Note: the PDK is modified. The flow below ran on ASAP7 with modified .lib files, in which the cells' delays, pin capacitances and power were randomly rescaled. The results are therefore not those of the original ASAP7. The other PDK files (.lef, .gds, wire RC) are unchanged.

[config.mk]
export PLATFORM = asap7
export DESIGN_NAME = dco_ad_flat
export DESIGN_NICKNAME = d
export VERILOG_FILES = /design/src/rtl/dco_ad_if.sv /design/src/rtl/dco_ad.sv /design/src/flat_wrapper.sv
export SDC_FILE = /design/constraint.sdc
export NUM_CORES = 1
export LEC_CHECK = 0
export ABC_AREA = 1
export BUFFER_PORTS_ARGS = -buffer_cell BUFx4_ASAP7_75t_R
export CAP_MARGIN = 20
export CORE_MARGIN = 1.2
export CORE_UTILIZATION = 54
export CORNER = WC
export DETAILED_ROUTE_END_ITERATION = 12
export GPL_TIMING_DRIVEN = 0
export PLACE_DENSITY = 0.78
export SLEW_MARGIN = 5
export SYNTH_ARGS = -nofsm -noshare
export SYNTH_HDL_FRONTEND = slang
export SYNTH_SLANG_ARGS = --single-unit
export WC_NLDM_LIB_FILES = /design/modified/asap7sc7p5t_AO_RVT_SS_nldm_211120.lib /design/modified/asap7sc7p5t_INVBUF_RVT_SS_nldm_220122.lib /design/modified/asap7sc7p5t_OA_RVT_SS_nldm_211120.lib /design/modified/asap7sc7p5t_SIMPLE_RVT_SS_nldm_211120.lib /design/modified/asap7sc7p5t_SEQ_RVT_SS_nldm_220123.lib
[constraint.sdc]
# times in ps, capacitances in fF
create_clock -name clk -period 800 [get_ports clk]
set_input_delay 160 -clock clk [delete_from_list [all_inputs] [get_ports clk]]
set_output_delay 160 -clock clk [all_outputs]
set_load 1 [all_outputs]
[src/rtl/dco_ad_if.sv]
// Control and status bundle for the add/delete DCO.
// The loop filter side (master) issues add/sub requests and ratio loads.
// The oscillator side (slave) returns the clock, period strobe and correction status.
`timescale 1ns/1ps

interface dco_ad_if #(
  parameter int DIV_W  = 8,
  parameter int PEND_W = 4
);
  logic              add;
  logic              sub;
  logic [DIV_W-1:0]  div_in;
  logic              div_load;
  logic              dco_clk;
  logic              period_start;
  logic [PEND_W-1:0] pend;
  logic              sat;

  modport master (
    output add, sub, div_in, div_load,
    input  dco_clk, period_start, pend, sat
  );

  modport slave (
    input  add, sub, div_in, div_load,
    output dco_clk, period_start, pend, sat
  );
endinterface

[src/rtl/dco_ad.sv]
// Add/delete digitally controlled oscillator.
// Divides clk by a programmable ratio N.  Each output period may be shortened
// (N-1) or lengthened (N+1) by one cycle to consume one buffered correction.
// Corrections are queued in a saturating signed counter, one consumed per period.
`timescale 1ns/1ps

module dco_ad #(
  parameter int DIV_W   = 8,
  parameter int DIV_DEF = 16,
  parameter int PEND_W  = 4
) (
  input logic     clk,
  input logic     rst_n,
  dco_ad_if.slave bus
);

  // Phase and period length need one extra bit so an N+1 period at the
  // largest ratio does not wrap.
  localparam int PH_W   = DIV_W + 1;
  // Two guard bits hold pend + net - consume before clamping.
  localparam int SUM_W  = PEND_W + 2;
  localparam int PMAX_I = (1 << (PEND_W - 1)) - 1;

  localparam logic signed [SUM_W-1:0] PMAX_S = SUM_W'(PMAX_I);
  localparam logic signed [SUM_W-1:0] NMAX_S = -SUM_W'(PMAX_I);
  localparam logic [PEND_W-1:0]       PMAX_P = PEND_W'(PMAX_I);
  localparam logic [PEND_W-1:0]       NMAX_P = PEND_W'(-PMAX_I);
  localparam logic [DIV_W-1:0]        DIV_MIN = DIV_W'(4);
  localparam logic [DIV_W-1:0]        DIV_RST = DIV_W'(DIV_DEF);

  // Correction applied to the period that begins at a boundary.
  typedef enum logic [1:0] {
    CORR_NONE,
    CORR_SHORT,
    CORR_LONG
  } corr_e;

  // State registers
  logic [PH_W-1:0]   ph;
  logic [PH_W-1:0]   per_len;
  logic [DIV_W-1:0]  cur_div;
  logic [DIV_W-1:0]  shd_div;
  logic [PEND_W-1:0] pend_q;
  logic              dco_q;
  logic              start_q;
  logic              sat_q;

  // Next-state values
  logic [PH_W-1:0]         ph_next;
  logic [PH_W-1:0]         len_next;
  logic [DIV_W-1:0]        cur_div_next;
  logic [DIV_W-1:0]        shd_div_next;
  logic [PEND_W-1:0]       pend_next;
  logic                    dco_next;
  logic                    start_next;
  logic                    sat_next;
  logic                    boundary;
  corr_e                   corr;
  logic signed [SUM_W-1:0] pend_ext;
  logic signed [SUM_W-1:0] net;
  logic signed [SUM_W-1:0] consume;
  logic signed [SUM_W-1:0] sum;

  assign boundary = (ph == per_len - PH_W'(1));
  assign pend_ext = {{2{pend_q[PEND_W-1]}}, pend_q};

  // Decide which correction the next period carries, from the pre-edge pend.
  always_comb begin
    // NOTE: every signal assigned in a combinational block gets a default
    // first, so no path leaves it unassigned and no latch is inferred.
    corr = CORR_NONE;
    if (pend_q[PEND_W-1]) begin
      corr = CORR_LONG;
    end else if (pend_q != '0) begin
      corr = CORR_SHORT;
    end
  end

  // Phase counter, period length and ratio hand-over at each boundary.
  always_comb begin
    ph_next      = ph + PH_W'(1);
    len_next     = per_len;
    cur_div_next = cur_div;
    consume      = '0;
    if (boundary) begin
      ph_next      = '0;
      cur_div_next = shd_div;
      unique case (corr)
        CORR_SHORT: begin
          len_next = {1'b0, shd_div} - PH_W'(1);
          consume  = SUM_W'(1);
        end
        CORR_LONG: begin
          len_next = {1'b0, shd_div} + PH_W'(1);
          consume  = -SUM_W'(1);
        end
        default: begin
          len_next = {1'b0, shd_div};
        end
      endcase
    end
  end

  // Net request this cycle, then saturating update of the pending counter.
  always_comb begin
    net = '0;
    if (bus.add && !bus.sub) begin
      net = SUM_W'(1);
    end else if (bus.sub && !bus.add) begin
      net = -SUM_W'(1);
    end
    sum       = pend_ext + net - consume;
    pend_next = sum[PEND_W-1:0];
    if (sum > PMAX_S) begin
      pend_next = PMAX_P;
    end else if (sum < NMAX_S) begin
      pend_next = NMAX_P;
    end
    sat_next = (pend_next == PMAX_P) || (pend_next == NMAX_P);
  end

  // Shadow ratio load with a floor of 4 so a period never drops below 3 cycles.
  always_comb begin
    shd_div_next = shd_div;
    if (bus.div_load) begin
      shd_div_next = (bus.div_in < DIV_MIN) ? DIV_MIN : bus.div_in;
    end
  end

  // Output decode from next-state values so the outputs come straight off flops.
  always_comb begin
    dco_next   = (ph_next < {1'b0, 1'b0, cur_div_next[DIV_W-1:1]});
    start_next = (ph_next == '0);
  end

  // State and output registers.  Reset parks ph one cycle before the end of a
  // DIV_DEF period so the first edge after release is a boundary.
  always_ff @(posedge clk or negedge rst_n) begin
    if (!rst_n) begin
      ph      <= PH_W'(DIV_DEF - 1);
      per_len <= PH_W'(DIV_DEF);
      cur_div <= DIV_RST;
      shd_div <= DIV_RST;
      pend_q  <= '0;
      dco_q   <= 1'b0;
      start_q <= 1'b0;
      sat_q   <= 1'b0;
    end else begin
      // NOTE: sequential state uses non-blocking assignments so every register
      // samples pre-edge values regardless of statement order.
      ph      <= ph_next;
      per_len <= len_next;
      cur_div <= cur_div_next;
      shd_div <= shd_div_next;
      pend_q  <= pend_next;
      dco_q   <= dco_next;
      start_q <= start_next;
      sat_q   <= sat_next;
    end
  end

  assign bus.dco_clk      = dco_q;
  assign bus.period_start = start_q;
  assign bus.pend         = pend_q;
  assign bus.sat          = sat_q;

endmodule

[src/flat_wrapper.sv]
// flat-port wrapper written by rule: the top's interface ports become plain ports
module dco_ad_flat 
#(
  parameter int DIV_W   = 8,
  parameter int DIV_DEF = 16,
  parameter int PEND_W  = 4
)
  (clk, rst_n, bus_add, bus_sub, bus_div_in, bus_div_load, bus_dco_clk, bus_period_start, bus_pend, bus_sat);
  dco_ad_if #(.DIV_W(DIV_W), .PEND_W(PEND_W)) bus_i ();
  input logic clk;
  input logic rst_n;
  input wire logic [$bits(bus_i.add)-1:0] bus_add;
  input wire logic [$bits(bus_i.sub)-1:0] bus_sub;
  input wire logic [$bits(bus_i.div_in)-1:0] bus_div_in;
  input wire logic [$bits(bus_i.div_load)-1:0] bus_div_load;
  output wire logic [$bits(bus_i.dco_clk)-1:0] bus_dco_clk;
  output wire logic [$bits(bus_i.period_start)-1:0] bus_period_start;
  output wire logic [$bits(bus_i.pend)-1:0] bus_pend;
  output wire logic [$bits(bus_i.sat)-1:0] bus_sat;
  assign bus_i.add = bus_add;
  assign bus_i.sub = bus_sub;
  assign bus_i.div_in = bus_div_in;
  assign bus_i.div_load = bus_div_load;
  assign bus_dco_clk = bus_i.dco_clk;
  assign bus_period_start = bus_i.period_start;
  assign bus_pend = bus_i.pend;
  assign bus_sat = bus_i.sat;
  dco_ad #(.DIV_W(DIV_W), .DIV_DEF(DIV_DEF), .PEND_W(PEND_W)) u_core (.clk(clk), .rst_n(rst_n), .bus(bus_i));
endmodule
[asap7_excerpts/config.mk]
# Excerpt of asap7/config.mk
# A value set with ?= is a default, which the design's own settings replace.
export DONT_USE_CELLS          = *x1p*_ASAP7* *xp*_ASAP7*
export DONT_USE_CELLS          += SDF* ICG*
export MIN_ROUTING_LAYER       ?= M2
export MIN_CLK_ROUTING_LAYER   ?= M4
export MAX_ROUTING_LAYER       ?= M7
[asap7_excerpts/tech.lef]
# Excerpt of asap7/lef/asap7_tech_1x_201209.lef
LAYER M2
  TYPE ROUTING ;
  DIRECTION HORIZONTAL ;
  WIDTH 0.018 ;
  PITCH 0.045 0.036 ;
END M2
LAYER M3
  TYPE ROUTING ;
  DIRECTION VERTICAL ;
  PITCH 0.036 ;
  WIDTH 0.018 ;
END M3
LAYER M4
  TYPE ROUTING ;
  DIRECTION HORIZONTAL ;
  PITCH 0.048 ;
  WIDTH 0.024 ;
END M4
LAYER M5
  TYPE ROUTING ;
  DIRECTION VERTICAL ;
  PITCH 0.048 ;
  WIDTH 0.024 ;
END M5
LAYER M6
  TYPE ROUTING ;
  DIRECTION HORIZONTAL ;
  PITCH 0.064 ;
  WIDTH 0.032 ;
END M6
LAYER M7
  TYPE ROUTING ;
  DIRECTION VERTICAL ;
  PITCH 0.064 ;
  WIDTH 0.032 ;
  TYPE ROUTING ;
  DIRECTION VERTICAL ;
END M7
# Excerpt of asap7/lef/asap7sc7p5t_28_R_1x_220121a.lef
SITE asap7sc7p5t
  CLASS CORE ;
  SIZE 0.054 BY 0.270 ;
END asap7sc7p5t
[asap7_excerpts/setRC.tcl]
# Excerpt of asap7/setRC.tcl
# Resistance in kohm and capacitance in fF, per um of wire. Final timing uses extracted values instead.
set_layer_rc -layer M2 -resistance 4.62311E-02 -capacitance 1.84542E-01
set_layer_rc -layer M3 -resistance 3.63251E-02 -capacitance 1.53955E-01
set_layer_rc -layer M4 -resistance 2.03083E-02 -capacitance 1.89434E-01
set_layer_rc -layer M5 -resistance 1.93005E-02 -capacitance 1.71593E-01
set_layer_rc -layer M6 -resistance 1.18619E-02 -capacitance 1.76146E-01
set_layer_rc -layer M7 -resistance 1.25311E-02 -capacitance 1.47030E-01
set_wire_rc -signal -resistance 3.23151E-02 -capacitance 1.73323E-01
set_wire_rc -clock -resistance 5.13971E-02 -capacitance 1.44549E-01
[asap7_excerpts/modified/cells.lib]
/* modified .lib (not the original values) */
/* An excerpt, not the whole library; the values are the modified ones that the flow read. It holds,
   for a selection of cell families, the type with the most instances after synthesis of the first
   run. It also covers part of the worst setup path after layout of the first run. Some of that
   path's arcs have their delay table, with only the index points near the path's slews and loads.
   Where several tables fit an arc's edges, the slowest sets its delay; tables that set no delay on
   this path are left out. Further tables are examples, with their first few index points only.
   Units and nominal conditions, the same in each file, are given once. Everything else is left out.
   */
/* /design/modified/asap7sc7p5t_AO_RVT_SS_nldm_211120.lib (modified) */
library (asap7sc7p5t_AO_RVT_SS_nldm_211120) {
  delay_model : table_lookup;
  capacitive_load_unit (1,ff);
  leakage_power_unit : "1pW";
  time_unit : "1ps";
  voltage_unit : "1V";
  input_threshold_pct_fall : 50;
  input_threshold_pct_rise : 50;
  nom_voltage : 0.63;
  output_threshold_pct_fall : 50;
  output_threshold_pct_rise : 50;
  slew_lower_threshold_pct_fall : 10;
  slew_lower_threshold_pct_rise : 10;
  slew_upper_threshold_pct_fall : 90;
  slew_upper_threshold_pct_rise : 90;
  lu_table_template (delay_template_7x7_x1) {
    variable_1 : input_net_transition;
    variable_2 : total_output_net_capacitance;
  }
  cell (AO21x1_ASAP7_75t_R) {
    area : 0.08748;
    leakage_power () {
      value : 749.918;
    }
    pin (Y) {
      direction : output;
      function : "(A1 * A2) + (B)";
      max_capacitance : 46.08;
      timing () {
        related_pin : "A1";
        timing_sense : positive_unate;
        timing_type : combinational;
        cell_rise (delay_template_7x7_x1) {
          index_1 ("5, 10");
          index_2 ("0.72, 1.44, 2.88");
          values ( \
            "16.926, 20.5277, 27.1635", \
            "17.7921, 21.396, 28.0308" \
          );
        }
      }
    }
    pin (A1) {
      direction : input;
      capacitance : 0.571102;
      rise_capacitance : 0.571102;
      fall_capacitance : 0.562837;
    }
    pin (A2) {
      direction : input;
      capacitance : 0.58636;
      rise_capacitance : 0.586096;
      fall_capacitance : 0.58636;
    }
    pin (B) {
      direction : input;
      capacitance : 0.587347;
      rise_capacitance : 0.583129;
      fall_capacitance : 0.587347;
    }
  }
}
/* /design/modified/asap7sc7p5t_INVBUF_RVT_SS_nldm_220122.lib (modified) */
library (asap7sc7p5t_INVBUF_RVT_SS_nldm_211120) {
  lu_table_template (delay_template_7x7_x1) {
    variable_1 : input_net_transition;
    variable_2 : total_output_net_capacitance;
  }
  cell (BUFx2_ASAP7_75t_R) {
    area : 0.0729;
    leakage_power () {
      value : 1150.4;
    }
    pin (Y) {
      direction : output;
      function : "A";
      max_capacitance : 92.16;
    }
    pin (A) {
      direction : input;
      capacitance : 0.57741;
      rise_capacitance : 0.57741;
      fall_capacitance : 0.577267;
    }
  }
  cell (BUFx6f_ASAP7_75t_R) {
    area : 0.1458;
    pin (Y) {
      direction : output;
      function : "A";
      max_capacitance : 184.32;
      timing () {
        related_pin : "A";
        timing_sense : positive_unate;
        timing_type : combinational;
        cell_rise (delay_template_7x7_x1) {
          index_1 ("20, 40, 80");
          index_2 ("5.76, 11.52");
          values ( \
            "27.1603, 33.2242", \
            "33.1346, 39.2858", \
            "41.7599, 47.9985" \
          );
        }
      }
    }
    pin (A) {
      direction : input;
      capacitance : 1.27593;
      rise_capacitance : 1.27593;
      fall_capacitance : 1.27454;
    }
  }
  cell (INVx1_ASAP7_75t_R) {
    area : 0.04374;
    leakage_power () {
      value : 431.366;
    }
    pin (Y) {
      direction : output;
      function : "!A";
      max_capacitance : 46.08;
    }
    pin (A) {
      direction : input;
      capacitance : 0.706095;
      rise_capacitance : 0.706095;
      fall_capacitance : 0.705297;
    }
  }
  cell (INVx2_ASAP7_75t_R) {
    area : 0.05832;
    pin (Y) {
      direction : output;
      function : "!A";
      max_capacitance : 92.16;
      timing () {
        related_pin : "A";
        timing_sense : negative_unate;
        timing_type : combinational;
        cell_fall (delay_template_7x7_x1) {
          index_1 ("20, 40");
          index_2 ("1.44, 2.88, 5.76");
          values ( \
            "8.23485, 10.9173, 15.4773", \
            "11.1067, 14.8412, 20.4816" \
          );
        }
      }
    }
    pin (A) {
      direction : input;
      capacitance : 1.35342;
      rise_capacitance : 1.35342;
      fall_capacitance : 1.35133;
    }
  }
}
/* /design/modified/asap7sc7p5t_OA_RVT_SS_nldm_211120.lib (modified) */
library (asap7sc7p5t_OA_RVT_SS_nldm_211120) {
  lu_table_template (delay_template_7x7_x1) {
    variable_1 : input_net_transition;
    variable_2 : total_output_net_capacitance;
  }
  cell (OAI21x1_ASAP7_75t_R) {
    area : 0.11664;
    leakage_power () {
      value : 1126.43;
    }
    pin (Y) {
      direction : output;
      function : "(!A1 * !A2) + (!B)";
      max_capacitance : 46.08;
      timing () {
        related_pin : "A1";
        timing_sense : negative_unate;
        timing_type : combinational;
        cell_rise (delay_template_7x7_x1) {
          index_1 ("5, 10, 20");
          index_2 ("1.44, 2.88");
          values ( \
            "11.0814, 16.2384", \
            "11.8591, 17.0531", \
            "13.5599, 18.7634" \
          );
        }
      }
    }
    pin (A1) {
      direction : input;
      capacitance : 1.24417;
      rise_capacitance : 1.24417;
      fall_capacitance : 1.23236;
    }
    pin (A2) {
      direction : input;
      capacitance : 1.05798;
      rise_capacitance : 1.05798;
      fall_capacitance : 1.05572;
    }
    pin (B) {
      direction : input;
      capacitance : 1.41275;
      rise_capacitance : 1.41163;
      fall_capacitance : 1.41275;
    }
  }
}
/* /design/modified/asap7sc7p5t_SIMPLE_RVT_SS_nldm_211120.lib (modified) */
library (asap7sc7p5t_SIMPLE_RVT_SS_nldm_211120) {
  lu_table_template (delay_template_7x7_x1) {
    variable_1 : input_net_transition;
    variable_2 : total_output_net_capacitance;
  }
  power_lut_template (power_template_7x7_x1) {
    variable_1 : input_transition_time;
    variable_2 : total_output_net_capacitance;
  }
  cell (AND2x2_ASAP7_75t_R) {
    area : 0.08748;
    leakage_power () {
      value : 2010.03;
    }
    pin (Y) {
      direction : output;
      function : "(A * B)";
      max_capacitance : 92.16;
    }
    pin (A) {
      direction : input;
      capacitance : 0.487771;
      rise_capacitance : 0.487771;
      fall_capacitance : 0.476498;
    }
    pin (B) {
      direction : input;
      capacitance : 0.534523;
      rise_capacitance : 0.533978;
      fall_capacitance : 0.534523;
    }
  }
  cell (AND2x4_ASAP7_75t_R) {
    area : 0.1458;
    pin (Y) {
      direction : output;
      function : "(A * B)";
      max_capacitance : 184.32;
      timing () {
        related_pin : "B";
        timing_sense : positive_unate;
        timing_type : combinational;
        cell_rise (delay_template_7x7_x1) {
          index_1 ("20, 40");
          index_2 ("2.88, 5.76, 11.52");
          values ( \
            "23.7808, 27.9836, 35.4608", \
            "28.4014, 32.596, 40.0658" \
          );
        }
      }
    }
    pin (A) {
      direction : input;
      capacitance : 1.03857;
      rise_capacitance : 1.03857;
      fall_capacitance : 1.01726;
    }
    pin (B) {
      direction : input;
      capacitance : 0.997212;
      rise_capacitance : 0.996624;
      fall_capacitance : 0.997212;
    }
  }
  cell (FAx1_ASAP7_75t_R) {
    area : 0.20412;
    leakage_power () {
      value : 2672.89;
    }
    pin (CON) {
      direction : output;
      function : "(!A * !B) + (!A * !CI) + (!B * !CI)";
      max_capacitance : 46.08;
    }
    pin (SN) {
      direction : output;
      function : "(A * B * !CI) + (A * !B * CI) + (!A * B * CI) + (!A * !B * !CI)";
      max_capacitance : 46.08;
      timing () {
        related_pin : "CI";
        timing_sense : non_unate;
        timing_type : combinational;
        cell_fall (delay_template_7x7_x1) {
          index_1 ("10, 20");
          index_2 ("1.44, 2.88, 5.76");
          values ( \
            "51.7917, 80.2568, 137.057", \
            "53.6053, 82.0339, 138.893" \
          );
        }
      }
    }
    pin (A) {
      direction : input;
      capacitance : 1.56372;
      rise_capacitance : 1.56372;
      fall_capacitance : 1.56065;
    }
    pin (B) {
      direction : input;
      capacitance : 1.71099;
      rise_capacitance : 1.71004;
      fall_capacitance : 1.71099;
    }
    pin (CI) {
      direction : input;
      capacitance : 1.29837;
      rise_capacitance : 1.29409;
      fall_capacitance : 1.29837;
    }
  }
  cell (NAND2x1_ASAP7_75t_R) {
    area : 0.08748;
    leakage_power () {
      value : 968.905;
    }
    pin (Y) {
      direction : output;
      function : "(!A) + (!B)";
      max_capacitance : 46.08;
    }
    pin (A) {
      direction : input;
      capacitance : 0.869405;
      rise_capacitance : 0.869405;
      fall_capacitance : 0.838875;
    }
    pin (B) {
      direction : input;
      capacitance : 0.868977;
      rise_capacitance : 0.868891;
      fall_capacitance : 0.868977;
    }
  }
  cell (NAND2x2_ASAP7_75t_R) {
    area : 0.1458;
    pin (Y) {
      direction : output;
      function : "(!A) + (!B)";
      max_capacitance : 92.16;
      timing () {
        related_pin : "A";
        timing_sense : negative_unate;
        timing_type : combinational;
        cell_rise (delay_template_7x7_x1) {
          index_1 ("10, 20, 40");
          index_2 ("1.44, 2.88, 5.76, 11.52, 23.04");
          values ( \
            "15.7465, 20.3402, 29.2922, 46.9101, 82.0422", \
            "19.1493, 23.6962, 32.6203, 50.3947, 85.4857", \
            "25.5652, 30.8079, 39.9345, 57.6166, 92.6258" \
          );
        }
      }
    }
    pin (A) {
      direction : input;
      capacitance : 1.68375;
      rise_capacitance : 1.68375;
      fall_capacitance : 1.62651;
    }
    pin (B) {
      direction : input;
      capacitance : 1.79629;
      rise_capacitance : 1.79629;
      fall_capacitance : 1.79412;
    }
  }
  cell (NOR2x1_ASAP7_75t_R) {
    area : 0.08748;
    leakage_power () {
      value : 716.841;
    }
    pin (Y) {
      direction : output;
      function : "(!A * !B)";
      max_capacitance : 46.08;
      internal_power () {
        related_pin : "B";
        rise_power (power_template_7x7_x1) {
          index_1 ("5, 10, 20");
          index_2 ("0.72, 1.44");
          values ( \
            "0.123553, 0.125352", \
            "0.120241, 0.122398", \
            "0.117568, 0.119323" \
          );
        }
      }
    }
    pin (A) {
      direction : input;
      capacitance : 0.874391;
      rise_capacitance : 0.849176;
      fall_capacitance : 0.874391;
    }
    pin (B) {
      direction : input;
      capacitance : 0.888758;
      rise_capacitance : 0.888758;
      fall_capacitance : 0.887156;
    }
  }
  cell (NOR2x2_ASAP7_75t_R) {
    area : 0.1458;
    pin (Y) {
      direction : output;
      function : "(!A * !B)";
      max_capacitance : 92.16;
      timing () {
        related_pin : "A";
        timing_sense : negative_unate;
        timing_type : combinational;
        cell_rise (delay_template_7x7_x1) {
          index_1 ("10, 20");
          index_2 ("1.44, 2.88");
          values ( \
            "15.264, 19.9224", \
            "18.0097, 22.698" \
          );
        }
      }
    }
    pin (A) {
      direction : input;
      capacitance : 1.68342;
      rise_capacitance : 1.63544;
      fall_capacitance : 1.68342;
    }
    pin (B) {
      direction : input;
      capacitance : 1.79231;
      rise_capacitance : 1.79231;
      fall_capacitance : 1.78997;
    }
  }
  cell (OR3x1_ASAP7_75t_R) {
    area : 0.08748;
    leakage_power () {
      value : 781.131;
    }
    pin (Y) {
      direction : output;
      function : "(A) + (B) + (C)";
      max_capacitance : 46.08;
      timing () {
        related_pin : "A";
        timing_sense : positive_unate;
        timing_type : combinational;
        cell_rise (delay_template_7x7_x1) {
          index_1 ("5, 10, 20");
          index_2 ("0.72, 1.44");
          values ( \
            "17.5182, 21.9562", \
            "19.1064, 23.5662", \
            "22.2735, 26.7097" \
          );
        }
      }
    }
    pin (A) {
      direction : input;
      capacitance : 0.554671;
      rise_capacitance : 0.554671;
      fall_capacitance : 0.553923;
    }
    pin (B) {
      direction : input;
      capacitance : 0.516012;
      rise_capacitance : 0.509352;
      fall_capacitance : 0.516012;
    }
    pin (C) {
      direction : input;
      capacitance : 0.516538;
      rise_capacitance : 0.507515;
      fall_capacitance : 0.516538;
    }
  }
  cell (TIEHIx1_ASAP7_75t_R) {
    area : 0.04374;
    leakage_power () {
      value : 0.654542;
    }
    pin (H) {
      direction : output;
      function : "1";
    }
  }
  cell (XOR2x2_ASAP7_75t_R) {
    area : 0.16038;
    leakage_power () {
      value : 1612.85;
    }
    pin (Y) {
      direction : output;
      function : "(A * !B) + (!A * B)";
      max_capacitance : 92.16;
      timing () {
        related_pin : "A";
        timing_sense : positive_unate;
        timing_type : combinational;
        when : "!B";
        cell_fall (delay_template_7x7_x1) {
          index_1 ("20, 40");
          index_2 ("1.44, 2.88");
          values ( \
            "25.9338, 29.2201", \
            "29.7428, 32.9915" \
          );
        }
      }
      internal_power () {
        related_pin : "B";
        when : "!A";
        rise_power (power_template_7x7_x1) {
          index_1 ("5, 10, 20");
          index_2 ("1.44, 2.88, 5.76");
          values ( \
            "0.0970529, 0.100021, 0.103358", \
            "0.0964571, 0.099306, 0.10267", \
            "0.0956517, 0.0983872, 0.101687" \
          );
        }
      }
    }
    pin (A) {
      direction : input;
      capacitance : 0.881145;
      rise_capacitance : 0.814847;
      fall_capacitance : 0.881145;
    }
    pin (B) {
      direction : input;
      capacitance : 0.937202;
      rise_capacitance : 0.937202;
      fall_capacitance : 0.928878;
    }
  }
}
/* /design/modified/asap7sc7p5t_SEQ_RVT_SS_nldm_220123.lib (modified) */
library (asap7sc7p5t_SEQ_RVT_SS_nldm_220123) {
  lu_table_template (delay_template_7x7) {
    variable_1 : input_net_transition;
    variable_2 : total_output_net_capacitance;
  }
  power_lut_template (passive_power_template_7x1) {
    variable_1 : input_transition_time;
  }
  cell (DFFASRHQNx1_ASAP7_75t_R) {
    area : 0.37908;
    leakage_power () {
      value : 3283.6;
    }
    pin (QN) {
      direction : output;
      function : "IQN";
      max_capacitance : 46.08;
      timing () {
        related_pin : "CLK";
        timing_sense : non_unate;
        timing_type : rising_edge;
        cell_fall (delay_template_7x7) {
          index_1 ("40, 80");
          index_2 ("2.88, 5.76");
          values ( \
            "61.6639, 72.5453", \
            "67.522, 78.4146" \
          );
        }
      }
    }
    pin (CLK) {
      direction : input;
      capacitance : 0.529458;
      rise_capacitance : 0.529458;
      fall_capacitance : 0.528743;
      internal_power () {
        when : "(!D * !RESETN * !SETN * !QN)";
        rise_power (passive_power_template_7x1) {
          index_1 ("5, 10, 20");
          values ( \
            "0.137974, 0.136952, 0.135334" \
          );
        }
      }
    }
    pin (D) {
      direction : input;
      capacitance : 0.643929;
      rise_capacitance : 0.643929;
      fall_capacitance : 0.636465;
    }
    pin (RESETN) {
      direction : input;
      capacitance : 0.858911;
      rise_capacitance : 0.858911;
      fall_capacitance : 0.855301;
    }
    pin (SETN) {
      direction : input;
      capacitance : 1.25222;
      rise_capacitance : 1.25222;
      fall_capacitance : 1.2516;
    }
    ff (IQN,IQNN) {
      clear : "!SETN";
      clocked_on : "CLK";
      next_state : "!D";
      preset : "!RESETN";
    }
  }
}
# results with the modified .lib
==> Cells and area after synthesis of the first run, for the excerpt's cell types <==
{ "synth_cell_usage": {"columns": ["cell_type", "n", "area_um2"], "rows": [
  ["INVx1", 66, 2.887],
  ["DFFASRHQNx1", 40, 15.163],
  ["NOR2x1", 34, 2.974],
  ["AO21x1", 32, 2.799],
  ["XOR2x2", 24, 3.849],
  ["AND2x2", 22, 1.925],
  ["OAI21x1", 20, 2.333],
  ["NAND2x1", 14, 1.225],
  ["AND2x4", 6, 0.875],
  ["FAx1", 4, 0.816],
  ["OR3x1", 4, 0.350],
  ["BUFx2", 4, 0.292],
  ["NOR2x2", 3, 0.437],
  ["INVx2", 3, 0.175],
  ["NAND2x2", 2, 0.292],
  ["BUFx6f", 1, 0.146],
  ["TIEHIx1", 1, 0.044],
  ["other types (26)", 82, 9.842],
  ["all cells", 362, 46.423]
]} }

==> Slew, load and delay along the final worst setup path of the first run <==
With extracted wires. A load is pins plus wire; the timer also models wire resistance, so a delay can differ from the table's value at that load.
{ "layout_path_start": {"kind": "reg2reg", "launch_clk_at_ps": 74.8} }
{ "layout_arcs": {"columns": ["cell_type", "pins", "edge_in_out", "input_wire_delay_ps", "in_slew_ps", "load_cap_fF", "arc_delay_ps"], "rows": [
  ["DFFASRHQNx1", "CLK->QN", "rise->fall", 0.0, 58.3, 5.24, 72.8],
  ["AND2x4", "B->Y", "fall->fall", 1.0, 45.9, 6.02, 34.2],
  ["NAND2x2", "A->Y", "fall->rise", 0.7, 18.0, 6.12, 32.9],
  ["NAND2x1", "B->Y", "rise->fall", 0.2, 52.0, 1.47, 23.6],
  ["XOR2x2", "A->Y", "fall->fall", 0.1, 26.4, 1.73, 27.8],
  ["NOR2x2", "A->Y", "fall->rise", 0.1, 12.0, 2.44, 18.9],
  ["OAI21x1", "B->Y", "rise->fall", 0.4, 25.0, 1.24, 11.2],
  ["NOR3x1", "B->Y", "fall->rise", 0.1, 12.2, 3.51, 36.0],
  ["BUFx6f", "A->Y", "rise->rise", 1.2, 61.4, 10.02, 41.2],
  ["AND2x2", "B->Y", "rise->rise", 1.0, 30.6, 2.30, 29.6],
  ["FAx1", "CI->SN", "rise->fall", 0.2, 19.7, 2.75, 78.8],
  ["FAx1", "B->SN", "fall->fall", 0.2, 87.2, 2.76, 91.9],
  ["INVx1", "A->Y", "fall->rise", 0.5, 88.1, 2.35, 30.0],
  ["NOR2x1", "A->Y", "rise->fall", 0.2, 37.0, 1.79, 28.7],
  ["NAND2x2", "A->Y", "fall->rise", 0.2, 29.8, 3.44, 28.8],
  ["INVx2", "A->Y", "rise->fall", 0.3, 35.4, 1.29, 10.0],
  ["OAI21x1", "A1->Y", "fall->rise", 0.1, 9.9, 1.83, 13.2],
  ["AND2x4", "B->Y", "rise->rise", 0.1, 21.6, 2.11, 23.0]
]} }
{ "layout_path_end": {"arrival_ps": 714.0, "t_required_ps": 858.5, "setup_slack_ps": 144.4} }

# results with the modified .lib
==> metrics.cfg, run 1 <==
[status]
outcome=completed

[logic_synthesis]
synth_area_um2=46.42
synthArstFlopShare_pct=100.0
synth_seq_cells=40
yosysWarnings=1
yosys.area.top_type=DFFASRHQNx1
post-synth-top-area-fraction_pct=32.66
ys_seq_area_share_pct=32.66
synth_area_leaders=DFFASRHQNx1, XOR2x2, NOR2x1
avgSynthCellArea_um2=0.1282
synth_cells=362
synth.distinct_cells=43
synth_ff_type=DFFASRHQNx1

[finish]
most-common-layout-cells=INVx1, DFFASRHQNx1, TIEHIx1, NOR2x1, AO21x1
final_common_cell=INVx1
num_antenna_cells=0
layout-drive-gt1-share_pct=27.57
final_area_um2=52.66
synthToLayoutAreaGrowth_pct=13.44
final_nets=444
final_cell_count_no_fill=494
num-fill-cells=442

[timing]
final.setup.tns_ps=0
maxSlewViolCount=0
fin_skew_ps=8.392
fmaxAchievable_mhz=1525
setup_ws_ps=144.4
setup_viol=0
max-slew-margin-rel_pct=48.87
final-hold-violation-count=0
period_minus_slack_ps=655.6
tightestPinTransition_ps=163.6
rsz0062_at_grt=false
period_share_pct=81.95

[drt]
drt-total-wl_um=764
drc=0
wl_m3_um=416
first_pass_iters=3
vias_per_cell=6.184
wl_m2_um=279
dr_wl_m4_um=51
ant_nets=0
drtIter0Drc=41
routed-via-count=3055
wl_per_cell_um=1.547

[clock_tree]
clock_latency_ps=76
root_buffer=BUFx2
postCtsHoldBufs=0
cts_buffer_depth=2
cts.htree.levels=2
clk_pin_slew_ps=59
cts_tree=built
numClockSinks=40
cts_setup_buffers=0
cts_buffers=5
cts_resized=0

[floorplanning]
pin_count=20
rows=33
die_area_um2=136.2
coreArea_um2=81.79
start_util_pct=56.76
die_y_um=11.67
fp.dieW_um=11.67

[pwr]
internal_power_uw=83.27
p_seq_share_pct=16.0
p_sw_uw=96.60
power_density_nw_per_um2=3423
irDropWorstVdd_mv=1.386
switching_share_pct=53.58
p_comb_share_pct=69.9
p_leak_nw=403.5
clock_power_share_pct=14.1

[global_routing]
grt-ovfl-total=0
gr-usage-all-layers_pct=7.173
grt_pass1_wl_um=1309
grt_pass1_vias=3045
grt_start_max_net_pins=41

[critical_path]
setup.worst_path.end_class=flop
cp-start-kind=flop
slowest_delay_ps=92
worst_path_max_delay_cell=FAx1
path_class=reg2reg
path_cells=AND2x4 > NAND2x2 > NAND2x1 > XOR2x2 > NOR2x2 > OAI21x1 > NOR3x1 > BUFx6f > AND2x2 > FAx1 > FAx1 > INVx1 > NOR2x1 > NAND2x2 > INVx2 > OAI21x1 > AND2x4
arrival_ps=714
critical_path_peak_fanout=10
critical_path_required_ps=858

[job]
cap_viol_max_count=0

[placement]
globalplace.congestion=0.5677
placed_area_um2=51.99
dp_slack_ps=156.9
dpl.hpwl_um=637.6
placed_cells=486
port_buffers=19

[min_path]
hp-class=reg2reg

[worst max-delay path: cells and delay by family (launching register included)]
kind | cells | cell delay (ps)
xor+xnor | 1 | 28
fa+ha+maj | 2 | 171
flops | 1 | 73
buf+inv | 3 | 81
simple gates | 9 | 256
compound gates | 2 | 24
[kinds of logic after synthesis]
logic type	after synthesis	share of synthesized area [%]
xor+xnor	30	10.46
simple gates	116	24.28
compound gates	93	22.05
fa+ha+maj	4	1.759
flops	40	32.66
buf+inv	78	8.700
other cells	1	0.09422
[stage by stage]
stage / power, mW / utilization, % / hold WS, ps
final: 0.1803 / 64.39 / 46.15
after detailed placement: 0.1555 / 63.57 / 47.29
after CTS: 0.1811 / 64.39 / 46.21
after floorplan: 0.1388 / - / 43.97
after global routing: 0.1890 / 64.39 / 47.81
after global placement: 0.1537 / 63.57 / 46.00
[synthesized netlist by cell type (6+ instances only)]
master       number
AND2x4            6
AO21x1           32
OAI21x1          20
DFFASRHQNx1      40
AOI21x1           9
AND3x1           16
XOR2x2           24
NOR2x1           34
OAI22x1           7
AND2x2           22
INVx1            66
AND4x1            6
NAND2x1          14
OA21x2           13
[power by group through the flow]
stage | Combinational, mW | Clock, mW | Sequential (mW)
floorplan | 0.110 | 0 | 0.0289
global placement | 0.124 | 0 | 0.0294
detailed placement | 0.126 | 0 | 0.0295
CTS | 0.127 | 0.0256 | 0.0288
global route | 0.133 | 0.0271 | 0.0292
finish | 0.126 | 0.0254 | 0.0288
[layer usage]
layer,part of all wire [%],global-route usage [%],vias to the layer above
M4,6.7,1.383,15
M1,-,-,1244
M5,2.1,1.548,0
M2,37,15.40,1664
M3,54,16.12,132
M6,0,0,0
M7,0,0,-
[path summary, 6_finish.rpt]
| kind | slack, ps | from | endpoint | cells past startpoint |
|---|---|---|---|---|
| min reg2reg | 46 | u_core.cur_div[7]$_DFF_PN0_ | u_core.cur_div[7]$_DFF_PN0_ | 1 |
| min | 46 | u_core.cur_div[7]$_DFF_PN0_ | u_core.cur_div[7]$_DFF_PN0_ | 1 |
| min in group asynchronous | 128 | rst_n | u_core.shd_div[0]$_DFFE_PN0P_ | 1 |
| max in group asynchronous | 608 | rst_n | u_core.ph[3]$_DFF_PN1_ | 1 |
| max reg2reg | 144 | u_core.per_len[0]$_DFFE_PN0P_ | u_core.bus.pend[1]$_DFF_PN0_ | 17 |
| max | 144 | u_core.per_len[0]$_DFFE_PN0P_ | u_core.bus.pend[1]$_DFF_PN0_ | 17 |
[state kept, by name (all words and copies together) (netlist names)]
signal                   count
u_core.ph                    9
u_core.bus.sat               1
u_core.bus.dco_clk           1
u_core.shd_div               8
u_core.cur_div               7
u_core.per_len               9
u_core.bus.pend              4
u_core.bus.period_start      1
[area by class of cell]
| type | instances | area, µm² | share of cell area (%) |
|---|---|---|---|
| Multi-Input combinational cell | 243 | 27.18 | 51.61 |
| Sequential cell | 40 | 15.16 | 28.79 |
| Inverter | 70 | 3.135 | 5.952 |
| Timing Repair Buffer | 19 | 1.939 | 3.682 |
| Tap cell | 66 | 1.925 | 3.654 |
| Tie cell | 40 | 1.750 | 3.322 |
| Buffer | 8 | 0.9040 | 1.716 |
| Clock buffer | 7 | 0.5978 | 1.135 |
| Clock inverter | 1 | 0.07290 | 0.1384 |
(Power assumes the default switching activity.)
==> run 2: changes to the inputs <==
--- a/config.mk
+++ b/config.mk
@@ -13,7 +13,7 @@
 export CORNER = WC
 export DETAILED_ROUTE_END_ITERATION = 12
 export GPL_TIMING_DRIVEN = 0
-export PLACE_DENSITY = 0.78
+export PLACE_DENSITY = 0.81
 export SLEW_MARGIN = 5
 export SYNTH_ARGS = -nofsm -noshare
 export SYNTH_HDL_FRONTEND = slang
==> constraint.sdc (replaced) <==
# times in ps, capacitances in fF
create_clock -name clk -period 525 [get_ports clk]
set_input_delay 105 -clock clk [delete_from_list [all_inputs] [get_ports clk]]
set_output_delay 105 -clock clk [all_outputs]
set_load 1 [all_outputs]
# results with the modified .lib
==> run 2 against run 1 <==
  * The flow now finishes with violations (setup timing)
  * Final cell count up 3.4%
  * Clock power up 39%
  * Highest routed layer unchanged
  * Die area unchanged
  * Power is 51% higher
==> metrics.cfg, run 2 (same netlist as run 1, synthesis figures left out) <==
[status]
outcome=finished with violations  ; was completed
violations=setup timing

[drt]
vias_per_cell=6.114  ; was 6.184
drc=0  ; unchanged
drt-total-wl_um=752  ; was 764 µm
drtIter0Drc=37  ; was 41
wl_per_cell_um=1.472  ; was 1.547 µm
first_pass_iters=4  ; was 3
routed-via-count=3124  ; was 3055
ant_nets=0  ; unchanged

[global_routing]
grt-ovfl-total=0  ; unchanged
gr-usage-all-layers_pct=7.139  ; was 7.173%
grt_pass1_vias=3138  ; was 3045
grt_pass1_wl_um=1308  ; was 1309 µm
grt_start_max_net_pins=41  ; unchanged

[critical_path]
arrival_ps=631  ; was 714 ps
critical_path_peak_fanout=6  ; was 10
slowest_delay_ps=63  ; was 92 ps
path_cells=AND2x4 > NAND2x2 > BUFx6f > OA21x2 > OAI21x1 > INVx2 > OAI21x1 > NOR3x2 > BUFx6f > AND2x4 > FAx1 > BUFx3 > FAx1 > INVx1 > NOR2x1 > NAND2x2 > INVx2 > OAI21x1 > AND2x4  ; was AND2x4 > NAND2x2 > NAND2x1 > XOR2x2 > NOR2x2 > OAI21x1 > NOR3x1 > BUFx6f > AND2x2 > FAx1 > FAx1 > INVx1 > NOR2x1 > NAND2x2 > INVx2 > OAI21x1 > AND2x4
cp-start-kind=flop  ; unchanged
rrSetupSlack_ps=-47  ; was 144 ps
path_class=reg2reg  ; unchanged
setup.worst_path.end_class=flop  ; unchanged
worst_path_max_delay_cell=FAx1  ; unchanged
r2r-start=u_core.per_len[1]$_DFFE_PN0P_  ; was u_core.per_len[0]$_DFFE_PN0P_
startpoint=u_core.per_len[1]$_DFFE_PN0P_  ; was u_core.per_len[0]$_DFFE_PN0P_
critical_path_required_ps=584  ; was 858 ps

[pwr]
switching_share_pct=54.59  ; was 53.58%
p_sw_uw=148.7  ; was 96.60 µW
p_seq_share_pct=16.0  ; about the same
p_comb_share_pct=71.1  ; was 69.9%
internal_power_uw=123.3  ; was 83.27 µW
power_uw=272.5  ; was 180.3 µW
irDropWorstVdd_mv=2.211  ; was 1.386 mV
p_leak_nw=430.9  ; was 403.5 nW
power_density_nw_per_um2=5012  ; was 3423 nW/µm²
clock_power_share_pct=12.9  ; was 14.1%

[clock_tree]
cts_buffer_depth=2  ; unchanged
clk_pin_slew_ps=61  ; was 59 ps
postCtsHoldBufs=0  ; unchanged
cts.htree.levels=2  ; unchanged
cts_tree=built  ; unchanged
root_buffer=BUFx2  ; unchanged
numClockSinks=40  ; unchanged
clock_latency_ps=78  ; was 76 ps
cts_buffers=5  ; unchanged

[timing]
setup_viol=4  ; was 0
max-slew-margin-rel_pct=48.71  ; was 48.87%
tightestPinTransition_ps=164.1  ; was 163.6 ps
fmaxAchievable_mhz=1748  ; was 1525 MHz
period_share_pct=109.0  ; was 81.95%
final-hold-violation-count=0  ; unchanged
fin_skew_ps=9.485  ; was 8.392 ps
period_minus_slack_ps=572.2  ; was 655.6 ps
setup_ws_ps=-47.24  ; was 144.4 ps
maxSlewViolCount=0  ; unchanged
rsz0062_at_grt=true  ; was false

[finish]
final_common_cell=INVx1  ; unchanged
final_cell_count_no_fill=511  ; was 494
layout-drive-gt1-share_pct=31.91  ; was 27.57%
multi_input_area_um2=27.73  ; was 27.18 µm²
most-common-layout-cells=INVx1, DFFASRHQNx1, TIEHIx1, NOR2x1, AO21x1  ; unchanged
synthToLayoutAreaGrowth_pct=17.12  ; was 13.44%
layout.area.seq_um2=15.16  ; unchanged
final_nets=461  ; was 444
num-fill-cells=433  ; was 442
num_antenna_cells=0  ; unchanged
postLayoutCoreUtil_pct=66.47  ; was 64.39%
reg.largest.list=u_core.per_len x9, u_core.ph x9, u_core.shd_div x8  ; unchanged

[placement]
port_buffers=19  ; unchanged
placed_cells=486  ; unchanged
dpl.hpwl_um=611.7  ; was 637.6 µm
globalplace.congestion=0.5771  ; was 0.5677
dp_slack_ps=-95.08  ; was 156.9 ps

[job]
cap_viol_max_count=0  ; unchanged

[floorplanning]
fp.dieW_um=11.67  ; unchanged
die_y_um=11.67  ; unchanged
die_area_um2=136.2  ; unchanged
start_util_pct=56.76  ; unchanged
pin_count=20  ; unchanged
rows=33  ; unchanged
coreArea_um2=81.79  ; unchanged

[min_path]
hp-class=reg2reg  ; unchanged
hp-start=u_core.cur_div[7]$_DFF_PN0_  ; unchanged

run 2: final cells by class:
cell class	count	area share (%)
plain buffers	7	1.180
clock buffers	6	0.8045
clock inverters	2	0.2414
inverters	70	5.819
multi-input cells	243	51.01
flip-flops and latches	40	27.89
well taps	66	3.540
tie cells	40	3.218
repair buffers	37	6.302
run 2: worst max-delay path: cells and delay by family, from the launching register on:
| family | cells | cell delay [ps] |
|---|---|---|
| and+or+nand+nor | 7 | 171 |
| adders and majority gates | 2 | 118 |
| DFF | 1 | 62 |
| AOI/OAI and AO/OA | 4 | 65 |
| buffers and inverters | 6 | 132 |
run 2: worst paths after layout:
path                                                 end  depth (start not counted)
hold / removal               u_core.cur_div[7]$_DFF_PN0_                          1
setup / recovery            u_core.bus.pend[1]$_DFF_PN0_                         19
setup reg to reg            u_core.bus.pend[1]$_DFF_PN0_                         19
hold reg to reg              u_core.cur_div[7]$_DFF_PN0_                          1
max in group asynchronous  u_core.per_len[4]$_DFFE_PN1P_                          1
min in group asynchronous  u_core.shd_div[1]$_DFFE_PN0P_                          1
run 2: layer usage:
layer  global-route usage, %  vias to the layer above  wire, µm
M7                         0                        -         0
M6                         0                        0         0
M5                     1.457                        0        14
M4                     2.001                       17        56
M3                     15.81                      116       402
M2                     15.11                     1715       279
M1                         -                     1276         -
run 2: through the flow:
step | hold slack [ps] | TNS [ps] | cell area (µm²)
floorplan | 43.97 | -132.8 | 48.19
global placement | 45.85 | -338.6 | 52.05
detailed placement | 46.68 | -374.2 | 52.05
CTS | 45.78 | -152.7 | 53.79
global route | 47.26 | -247.8 | 54.37
finish | 45.53 | -167.4 | 54.37
run 2: repair_timing:
item / 4_1_cts / 5_1_grt
gates resized for setup: 5 / 4
setup buffers: 12 / 6
endpoints found under the setup margin: 5 / 5
hold endpoints to repair: 0 / 0
pin swaps: 9 / 14
run 2: power groups by stage:
stage               Clock, mW  Sequential [mW]  Combinational, mW
global placement            0           0.0447              0.189
CTS                    0.0356           0.0438              0.192
finish                 0.0352           0.0437              0.194
detailed placement          0           0.0447              0.192
floorplan                   0           0.0439              0.168
global route           0.0374           0.0442              0.204
==> run 3: changes to the inputs <==
--- a/config.mk
+++ b/config.mk
@@ -14,8 +14,10 @@
 export DETAILED_ROUTE_END_ITERATION = 12
 export GPL_TIMING_DRIVEN = 0
 export PLACE_DENSITY = 0.81
+export SKIP_CTS_REPAIR_TIMING = 1
 export SLEW_MARGIN = 5
 export SYNTH_ARGS = -nofsm -noshare
 export SYNTH_HDL_FRONTEND = slang
 export SYNTH_SLANG_ARGS = --single-unit
+export TNS_END_PERCENT = 30
 export WC_NLDM_LIB_FILES = /design/modified/asap7sc7p5t_AO_RVT_SS_nldm_211120.lib /design/modified/asap7sc7p5t_INVBUF_RVT_SS_nldm_220122.lib /design/modified/asap7sc7p5t_OA_RVT_SS_nldm_211120.lib /design/modified/asap7sc7p5t_SIMPLE_RVT_SS_nldm_211120.lib /design/modified/asap7sc7p5t_SEQ_RVT_SS_nldm_220123.lib
# results with the modified .lib
==> run 3 against run 2 <==
  * The flow still finishes with violations (setup timing)
  * Setup slack lost 26 ps
  * Final cell count shrank 0.98%
  * Clock skew grew 0.21 ps
  * Final area shrank 0.91%
  * First-iteration DRC count grew 27%
  * Power grew 2.7%
  * Die area is the same
  * Clock-buffer cell count is the same
  * Routed wire length grew 3.9%
  * Clock power is essentially flat
  * Critical path depth shrank 2
  * Highest routed layer unchanged
==> metrics.cfg, run 3 (same netlist as run 1, synthesis figures left out) <==
[pwr]
internal_power_uw=128.0  ; was 123.3 µW
irDropWorstVdd_mv=2.743  ; was 2.211 mV
power_uw=279.8  ; was 272.5 µW
clock_power_share_pct=12.6  ; was 12.9%
switching_share_pct=54.11  ; was 54.59%
p_leak_nw=422.6  ; was 430.9 nW
p_sw_uw=151.4  ; was 148.7 µW
p_comb_share_pct=71.7  ; was 71.1%
p_seq_share_pct=15.7  ; was 16.0%
power_density_nw_per_um2=5193  ; was 5012 nW/µm²

[critical_path]
r2r_cells=17  ; was 19
cpMostUsedCell=AND2x4
worst_path_max_delay_cell=DFFASRHQNx1  ; was FAx1
rr_endpoint=u_core.bus.pend[1]$_DFF_PN0_  ; unchanged
path_class=reg2reg  ; unchanged
rrSetupSlack_ps=-73  ; was -47 ps
critical_path_required_ps=584  ; about the same
slowest_delay_ps=70  ; was 63 ps
critical_path_peak_fanout=6  ; unchanged
r2r-start=u_core.per_len[1]$_DFFE_PN0P_  ; unchanged
arrival_ps=657  ; was 631 ps
cp-start-kind=flop  ; unchanged
path_cells=AND2x4 > NAND2x2 > XOR2x1 > XOR2x2 > NAND3x1 > NOR3x2 > BUFx6f > AND2x4 > FAx1 > BUFx3 > FAx1 > INVx1 > NOR2x1 > NAND2x2 > INVx2 > OAI21x1 > AND2x4  ; was AND2x4 > NAND2x2 > BUFx6f > OA21x2 > OAI21x1 > INVx2 > OAI21x1 > NOR3x2 > BUFx6f > AND2x4 > FAx1 > BUFx3 > FAx1 > INVx1 > NOR2x1 > NAND2x2 > INVx2 > OAI21x1 > AND2x4
setup.worst_path.end_class=flop  ; unchanged

[drt]
vias_per_cell=6.302  ; was 6.114
wl_per_cell_um=1.543  ; was 1.472 µm
drtIter0Drc=47  ; was 37
routed-via-count=3189  ; was 3124
drc=0  ; unchanged
first_pass_iters=4  ; unchanged
ant_nets=0  ; unchanged
drt-total-wl_um=781  ; was 752 µm

[global_routing]
grt_start_max_net_pins=41  ; unchanged
grtUsagem4_pct=1.883  ; was 2.001%
grt_use_m3_pct=16.52  ; was 15.81%
m2_usage_pct=14.60  ; was 15.11%
busiest_layer=M3  ; unchanged
grt_pass1_vias=3096  ; was 3138
gr-usage-all-layers_pct=7.207  ; was 7.139%
grt-ovfl-total=0  ; unchanged
grt_pass1_wl_um=1303  ; was 1308 µm

[finish]
synthToLayoutAreaGrowth_pct=16.05  ; was 17.12%
most-common-layout-cells=INVx1, DFFASRHQNx1, TIEHIx1, NOR2x1, AO21x1  ; unchanged
final_cell_count_no_fill=506  ; was 511
final_area_um2=53.87  ; was 54.37 µm²
reg.largest.list=u_core.per_len x9, u_core.ph x9, u_core.shd_div x8  ; unchanged
final_nets=456  ; was 461
final_common_cell=INVx1  ; unchanged
num_antenna_cells=0  ; unchanged
postLayoutCoreUtil_pct=65.86  ; was 66.47%
layout-drive-gt1-share_pct=30.45  ; was 31.91%

[placement]
dpl.hpwl_um=637  ; was 611.7 µm
placed_cells=486  ; unchanged
port_buffers=19  ; unchanged
globalplace.congestion=0.5648  ; was 0.5771
dp_slack_ps=-96.84  ; was -95.08 ps
placed_area_um2=52.05  ; unchanged

[timing]
period_minus_slack_ps=598.2  ; was 572.2 ps
maxSlewViolCount=0  ; unchanged
final.setup.tns_ps=-275.4  ; was -167.4 ps
tightestPinTransition_ps=161.0  ; was 164.1 ps
max-slew-margin-rel_pct=49.69  ; was 48.71%
fmaxAchievable_mhz=1672  ; was 1748 MHz
rsz0062_at_grt=true  ; unchanged
setup_ws_ps=-73.20  ; was -47.24 ps
period_share_pct=113.9  ; was 109.0%
whs_ps=45.56  ; was 45.53 ps
fin_skew_ps=9.694  ; was 9.485 ps
setup_viol=5  ; was 4
final-hold-violation-count=0  ; unchanged

[floorplanning]
pin_count=20  ; unchanged
die_y_um=11.67  ; unchanged
start_util_pct=56.76  ; unchanged
die_area_um2=136.2  ; unchanged
rows=33  ; unchanged
fp.dieW_um=11.67  ; unchanged
coreArea_um2=81.79  ; unchanged

[min_path]
hp-start=u_core.cur_div[7]$_DFF_PN0_  ; unchanged
hp-class=reg2reg  ; unchanged
hold-path-cell-count=1  ; unchanged
hold_end=u_core.cur_div[7]$_DFF_PN0_  ; unchanged

[clock_tree]
root_buffer=BUFx2  ; unchanged
numClockSinks=40  ; unchanged
cts_buffers=5  ; unchanged
cts_buffer_depth=2  ; unchanged
cts_tree=built  ; unchanged
cts.htree.levels=2  ; unchanged
clk_pin_slew_ps=61  ; about the same
clock_latency_ps=79  ; was 78 ps

[status]
outcome=finished with violations  ; unchanged
violations=setup timing  ; unchanged

[job]
cap_viol_max_count=0  ; unchanged

[run 3: cell count changes in the layout (fill, tap and decap cells not counted), sizes merged]
cell,change
BUF,-5
[run 3: power groups by stage]
stage / Combinational [mW] / Clock [mW] / Sequential, mW
3_5_place_dp: 0.192 / 0 / 0.0448
5_1_grt: 0.211 / 0.0380 / 0.0443
6_report: 0.200 / 0.0354 / 0.0440
2_1_floorplan: 0.167 / 0 / 0.0439
4_1_cts: 0.193 / 0.0358 / 0.0438
3_3_place_gp: 0.188 / 0 / 0.0447
[run 3: worst max-delay path by stage]
stage                                              from                            to  slack, ps  cells after the start
after floorplan           u_core.per_len[0]$_DFFE_PN0P_  u_core.bus.pend[1]$_DFF_PN0_        -37                     16
after global placement    u_core.per_len[0]$_DFFE_PN0P_  u_core.bus.pend[1]$_DFF_PN0_        -88                     17
after detailed placement  u_core.per_len[0]$_DFFE_PN0P_  u_core.bus.pend[1]$_DFF_PN0_        -97                     16
after CTS                 u_core.per_len[0]$_DFFE_PN0P_  u_core.bus.pend[1]$_DFF_PN0_       -109                     16
after global routing      u_core.per_len[0]$_DFFE_PN0P_  u_core.bus.pend[1]$_DFF_PN0_        -94                     17
final                     u_core.per_len[1]$_DFFE_PN0P_  u_core.bus.pend[1]$_DFF_PN0_        -73                     17
[run 3: cell type report]
class	count	area, µm²
fill	451	27.92
clock inverter	2	0.1312
multi-input combinational	243	27.48
inverter	70	3.164
timing repair buffer	31	2.916
buffer	8	0.9040
sequential	40	15.16
clock buffer	6	0.4374
tap	66	1.925
tie	40	1.750
[run 3: worst max-delay path: cells and delay by family (launching register included)]
family | cells | cell delay [ps]
and+or+nand+nor | 8 | 216
adders and majority gates | 2 | 129
buffers and inverters | 4 | 95
DFF | 1 | 70
xor gates and xnor gates | 2 | 51
AOI/OAI and AO/OA | 1 | 13
[run 3: per-layer routing]
| layer | wire length (µm) | part of all wire, % | vias to the layer above |
|---|---|---|---|
| M2 | 280 | 36 | 1773 |
| M6 | 0 | 0 | 0 |
| M4 | 47 | 6.0 | 14 |
| M3 | 438 | 56 | 136 |
| M7 | 0 | 0 | - |
| M5 | 14 | 1.8 | 0 |
| M1 | - | - | 1266 |
